--- src/rtl/pattern_counter.sv ---
// Multi-mode pattern counter stepped by a prescaler tick or a manual STEP edge.
// Optional Gray-code output is enabled by defining PATTERN_COUNTER_GRAY_EN.
module pattern_counter #(
  parameter int unsigned WIDTH    = 10,
  parameter int unsigned DIV_BITS = 23,
  parameter logic [WIDTH-1:0] PAT_A = WIDTH'(10'h2AA),
  parameter logic [WIDTH-1:0] PAT_B = WIDTH'(10'h155)
) (
  input  logic             clk,
  input  logic             rst_n,
  input  logic             en,
  input  logic             alt_sel,
  input  logic             step,
  input  logic [2:0]       mode,
  input  logic             clr,
  input  logic             load_a,
  input  logic             load_b,
  output logic [WIDTH-1:0] cnt,
  output logic [WIDTH-1:0] gray,
  output logic             wrap,
  output logic             tick,
  output logic [1:0]       act
);

  logic [DIV_BITS-1:0] presc;
  logic                step_d;
  logic [1:0]          act_cnt;
  logic                step_evt;
  logic                wrap_nxt;
  logic [WIDTH-1:0]    step_val;
  logic [WIDTH-1:0]    next_cnt;

  assign tick = &presc;
  // Outputs sink current, so the indicator is inverted and bit-swapped.
  assign act  = {~act_cnt[0], ~act_cnt[1]};

  always_comb begin
    step_evt = en & (alt_sel ? (step & ~step_d) : tick);
    step_val = cnt;
    case (mode)
      3'd0:    step_val = cnt + WIDTH'(1);
      3'd1:    step_val = cnt - WIDTH'(1);
      3'd2:    step_val = cnt << 1;
      3'd3:    step_val = cnt >> 1;
      3'd4:    step_val = {cnt[WIDTH-2:0], cnt[WIDTH-1]};
      3'd5:    step_val = {cnt[0], cnt[WIDTH-1:1]};
      default: step_val = cnt;
    endcase

    wrap_nxt = 1'b0;
    if (clr)
      next_cnt = '0;
    else if (load_a)
      next_cnt = PAT_A;
    else if (load_b)
      next_cnt = PAT_B;
    else if (step_evt) begin
      next_cnt = step_val;
      wrap_nxt = ((mode == 3'd0) && (&cnt)) || ((mode == 3'd1) && (cnt == '0));
    end else
      next_cnt = cnt;
  end

  always_ff @(posedge clk or negedge rst_n) begin
    if (!rst_n) begin
      presc   <= '0;
      step_d  <= 1'b0;
      act_cnt <= 2'd0;
      cnt     <= '0;
      wrap    <= 1'b0;
    end else begin
      presc   <= presc + DIV_BITS'(1);
      step_d  <= step;
      if (tick)
        act_cnt <= act_cnt + 2'd1;
      cnt     <= next_cnt;
      wrap    <= wrap_nxt;
    end
  end

`ifdef PATTERN_COUNTER_GRAY_EN
  // Registered from next_cnt so gray always matches the current cnt.
  always_ff @(posedge clk or negedge rst_n) begin
    if (!rst_n)
      gray <= '0;
    else
      gray <= next_cnt ^ (next_cnt >> 1);
  end
`else
  assign gray = '0;
`endif

endmodule
--- config.mk ---
export PLATFORM = asap7
export DESIGN_NAME = pattern_counter
export DESIGN_NICKNAME = d
export VERILOG_FILES = /design/src/rtl/pattern_counter.sv
export SDC_FILE = /design/constraint.sdc
export NUM_CORES = 1
export LEC_CHECK = 0
export BUFFER_PORTS_ARGS = -buffer_cell BUFx2_ASAP7_75t_R
export CORE_ASPECT_RATIO = 0.5
export CORE_MARGIN = 1.5
export CORE_UTILIZATION = 65
export CORNER = BC
export CTS_BUF_LIST = BUFx2_ASAP7_75t_R BUFx4_ASAP7_75t_R BUFx8_ASAP7_75t_R
export DETAILED_ROUTE_END_ITERATION = 16
export HOLD_SLACK_MARGIN = 6.0
export PLACE_DENSITY = 0.89
export SETUP_SLACK_MARGIN = 5.0
export SYNTH_ARGS = -nofsm -noshare
export SYNTH_HDL_FRONTEND = slang
export SYNTH_SLANG_ARGS = --single-unit
--- constraint.sdc ---
# times in ps, capacitances in fF
create_clock -name clk -period 470 [get_ports clk]
set_input_delay 23.5 -clock clk [delete_from_list [all_inputs] [get_ports clk]]
set_output_delay 23.5 -clock clk [all_outputs]
set_load 1 [all_outputs]
### Word level (Yosys, flattened, before mapping)

Cells that the tools add are included.

* $add $sub $neg: 4
* multiply operators: 0
* div/mod/pow operators: 0
* $lt $le $gt $ge: 0
* equality and inequality tests: 5
* shift operators: 0
* muxes and demuxes: 10
* bitwise gates (word level): 5
* reductions and logical operators: 10

Operators with widths (count)
* $pmux W10 S6: 1
* $mux W10: 4
* $add A23 B1 Y23 const B: 1
* $reduce_and A23 Y1: 1
* $add A10 B1 Y10 const B: 1
* $logic_not A10 Y1: 1
* $reduce_and A10 Y1: 1
* $sub A10 B1 Y10 const B: 1
* $reduce_bool A9 Y1: 1
* $eq A3 B2 Y1 const B: 2
* $eq A3 B3 Y1 const B: 2
* $mux W1: 5
* $reduce_bool A4 Y1: 1
* $eq A3 B1 Y1 const B: 1
* $logic_not A3 Y1: 1
* $not A1 Y1: 3
* $add A2 B1 Y2 const B: 1
* $and A1 B1 Y1: 2
* $logic_and A1 B1 Y1: 2
* $reduce_and A2 Y1: 1
* $logic_or A1 B1 Y1: 1

* bits in registers: 37
* latch bits: 0
* memory bits (writable): 0
* ROM bits: 0
* bits of input ports: 11
* logic and storage cells: 39
* memories kept: 0

### Depth between registers and ports, before layout

* word-level depth: 8
* gate-level depth with buffers: 12
* depth with buffers taken out: 10

### Worst setup path before layout

OpenSTA, ideal clock, no wires.

* kind: input to register
* start: input mode[1]
* end: register cnt[8]
* setup time: 14.8 ps
* arrival: 273.4 ps
* required time: 455.2 ps
* setup slack: 181.8 ps
* stages on the path: 12
* path through: BUFx2 > INVx1 > AND3x1 > BUFx2 > INVx1 > FAx1 > INVx1 > OA33x2 > AO32x1 > OAI21x1 > AND3x1 > OA211x2

* cells in the longest elaborated chain, start to end: 6

Ends and longest elaborated chain
* from (decl): line 14 `input logic [2:0] mode,`
* $eq A3 B3 Y1, or another cell as far along: line 40 `case (mode)`
* $pmux W10 S6: line 40
* $mux W10: line 57 `else if (step_evt) begin`
* $mux W10: line 55 `else if (load_b)`
* $mux W10: line 53 `else if (load_a)`
* $mux W10: line 51 `if (clr)`
* to (signal assigned): line 76 `cnt <= next_cnt;`
* to (decl): line 18 `output logic [WIDTH-1:0] cnt,`

Several ways; a longest one is shown, not always the timed one. The select of a mux whose other input is x is not followed.
A chain may end at the register's enable or synchronous reset.

### Final worst setup path

* start: input mode[0]
* end: register cnt[8]

The elaborated chain is that of the path after synthesis.

==> out/results.md <==
| Metric | Value |
| --- | --- |
| Timing-limited maximum frequency | 3.33 GHz |
| Number of standard cells in the layout, taps in and fillers out | 367 |
| CORE AREA | 55.4 um2 |
| CTS Buffer Depth | 2 |
| Number of diodes | 0 |
| Required arrival time at the worst endpoint | 500 ps |
| Worst r2r dst | presc[22] |
| Final Routed Wirelength | 753 um |
| Critical R2R Launch | presc[0] |
| Arrival time of data at the critical path endpoint | 330 ps |
| Boundary Pins | 35 |
| Hold Violations, Final | 0 |
| Type of origin of the critical path | primary input |
| Total die area | 116 um2 |
| Mean instance size in the synthesized netlist | 0.142 um2 |
| Max-capacitance violation count | 0 |
| RSZ-0062 raised after global routing | no |
| GRT Resource Usage Total | 7.96% |
| Worst-case vdd ir drop | 2.54 mV |
| Commonest cells in the netlist | DFFASRHQNx1, BUFx2, INVx1 |
| Global-route wire length before repair | 1220 um |
| Asr flop ratio synth | 100% |
| Cell type with the largest total area after synthesis | DFFASRHQNx1 |
| Width of the chip | 13.8 um |
| Yosys warning total | 1 |
| Slack of the worst reg-to-reg path | 179 ps |
| Count of port buffers added during placement | 24 |
| Initial DRC count | 121 |
| Shortest period the worst path allows | 300 ps |
| Sum of negative setup slack | 0 ps |
| Number of sinks driven by the clock tree | 37 |
| Number of cell instances on the worst register-to-register path | 6 |
| Layout Nets | 340 |
| Run status | finished clean |
| Clock latency of the later-clocked register in the worst-skew pair | 43 ps |
| Type of the tightest min-delay check | in -> reg |
| Count of pins over their slew limit | 0 |
| PwrDens | 5440 nW/um2 |
| Critical path type | in -> reg |
| Pre-antenna DRT Iters | 4 |
| Number of instances in the synthesized netlist | 269 |
| Sequential share of the synthesized area | 36.8% |
| Netlist area before placement | 38.2 um2 |
| Final HPWL from detailed placement | 540 um |
| Type of destination of the critical path | flip-flop |
| Flip-flop cell with the highest count after synthesis | DFFASRHQNx1 |
| Count of state elements after synthesis | 37 |
| Share of layout cells above drive strength 1 | 38.0% |
| Placed Cells | 351 |
| Max-slew headroom | 62.7% |
| H-Tree Level Count | 2 |
| Die Ht | 8.42 um |
| Total global routing overflow | 0 |
| Part of the cycle the worst path needs | 63.8% |
| Number of nets with antenna violations after detailed routing | 0 |
| Starting utilization of the core area | 68.9% |
| CTS buffer count | 5 |
| Vias in the first global route | 2,483 |
| Drc violations | 0 |
| Worst Path Max Fanout | 30 |
| Post-detailed-route wirelength per cell | 2.05 um |
| Start point of the critical path | mode[0] |
| Routed vias | 2,804 |
| Final setup violation count | 0 |
| Pin count of the biggest net entering global routing | 38 |
| Synthesis-to-layout area growth | 12.1% |
| Top-area cell type share of the netlist area | 36.8% |
| Weighted congestion at the end of routability-driven global placement | 0.548 |
| Leading cell type by number of instances after synthesis | DFFASRHQNx1 |
| Clock Root Buffer | BUFx4 |
| Worst clock skew | 3.56 ps |
| Reg clk slew, reported paths | 20 ps |
| Setup crit end | cnt[8] |
| Setup bufs post-CTS | 0 |
| Via count normalized by instance count | 7.64 |
| Cell types occupying the most area after synthesis | DFFASRHQNx1, XOR2x2, XNOR2x2, BUFx2, AND2x2 |
| Clock tree from TritonCTS | built |
| Number of standard-cell rows in the floorplan | 19 |
| Count of cell types in the netlist | 36 |
| Tightest Pin Transition | 119 ps |
| Leakage power of the design | 22.4 nW |
-- state kept, by name (all words and copies together) (netlist names) --
name     count
wrap         1
cnt         10
step_d       1
act_cnt      2
presc       23
-- worst max-delay path, cell delays in order --
cell	delay, ps
BUFx2	43
AND3x1	49
INVx1	31
FAx1	45
INVx1	19
OA33x2	33
AO32x1	26
OAI21x1	10
AND3x1	18
OA211x2	19
-- layout by cell type, fill, tap and decap left out, types with 2 or more instances in the layout --
cell type / synthesis / routed
AND2x2: 16 / 16
AND3x1: 5 / 5
AND4x1: 5 / 5
AND5x1: 4 / 4
AO211x2: 2 / 2
AO21x1: 15 / 15
AO221x1: 3 / 3
AO22x1: 2 / 2
AO32x1: 2 / 2
BUFx2: 25 / 32
BUFx4: 0 / 5
DFFASRHQNx1: 37 / 37
INVx1: 24 / 24
NAND2x1: 14 / 14
NAND3x1: 3 / 3
NOR2x1: 4 / 4
OA211x2: 11 / 11
OA21x2: 7 / 7
OA22x2: 2 / 2
OA31x2: 2 / 2
OA33x2: 2 / 2
OAI21x1: 10 / 10
OR2x2: 7 / 7
OR3x1: 12 / 12
OR3x4: 3 / 3
OR4x1: 8 / 8
OR5x1: 5 / 5
TIEHIx1: 1 / 37
TIELOx1: 1 / 10
XNOR2x2: 14 / 14
XOR2x2: 17 / 17
-- kinds of logic after synthesis --
logic type / count (synthesis) / synth area share, %
AND/OR/NAND/NOR: 87 / 22.1
AO/OA/AOI/OAI: 62 / 19.8
buffers and inverters: 49 / 7.53
flip-flops: 37 / 36.8
XOR/XNOR: 31 / 13.0
other: 2 / 0.229
adder cells (fa/ha/maj): 1 / 0.535
-- where the power goes --
part,internal (mW),leakage [nW],total (mW),switching (mW)
registers,0.0770,3.91,0.0862,0.00920
logic,0.0338,17.8,0.0677,0.0338
clock network,0.0308,0.621,0.0788,0.0480
total,0.142,22.4,0.233,0.0910
-- how the worst min path moves through the flow --
stage	from	endpoint	slack, ps	cells past startpoint
after floorplan	rst_n	act_cnt[0]	7	0
after global placement	step	step_d	26	1
after detailed placement	step	step_d	26	1
after CTS	clr	cnt[5]	6	3
after global routing	clr	cnt[5]	7	3
final	clr	cnt[5]	7	3
-- layout make-up --
type                       instances  area [um2]
fill                             284        12.6
multi-input combinational        181        21.2
sequential                        37        14.0
clock buffer                       5       0.510
clock inverter                     3       0.510
inverter                          24        1.05
timing repair buffer              32        2.33
tie                               47        2.06
tap                               38        1.11
-- per-layer routing --
metal | routed length, um | global-route usage [%] | vias to the layer above
M4 | 100 | 2.17 | 37
M5 | 27 | 2.22 | 2
M3 | 364 | 15.8 | 243
M6 | 0 | 0 | 0
M2 | 260 | 18.6 | 1521
M7 | 0 | 0 | -
M1 | - | - | 1001
-- timing repair --
item	4_1_cts	5_1_grt
hold buffers	8	0
endpoints found under the setup margin	0	0
gates resized for setup	0	0
endpoints found under the hold margin	40	0
-- through the flow --
stage | instance area [um2] | power, mW | utilization, % | setup slack [ps] | hold slack [ps]
2_1_floorplan | 40.1 | 0.144 | - | 182 | 6.60
3_3_place_gp | 41.2 | 0.152 | 74.3 | 147 | 25.6
4_1_cts | 42.8 | 0.232 | 77.2 | 179 | 6.08
5_1_grt | 42.8 | 0.239 | 77.2 | 169 | 7.27
6_report | 42.8 | 0.233 | 77.2 | 170 | 6.90
3_5_place_dp | 41.2 | 0.153 | 74.3 | 137 | 25.7
(Power assumes the default switching activity.)
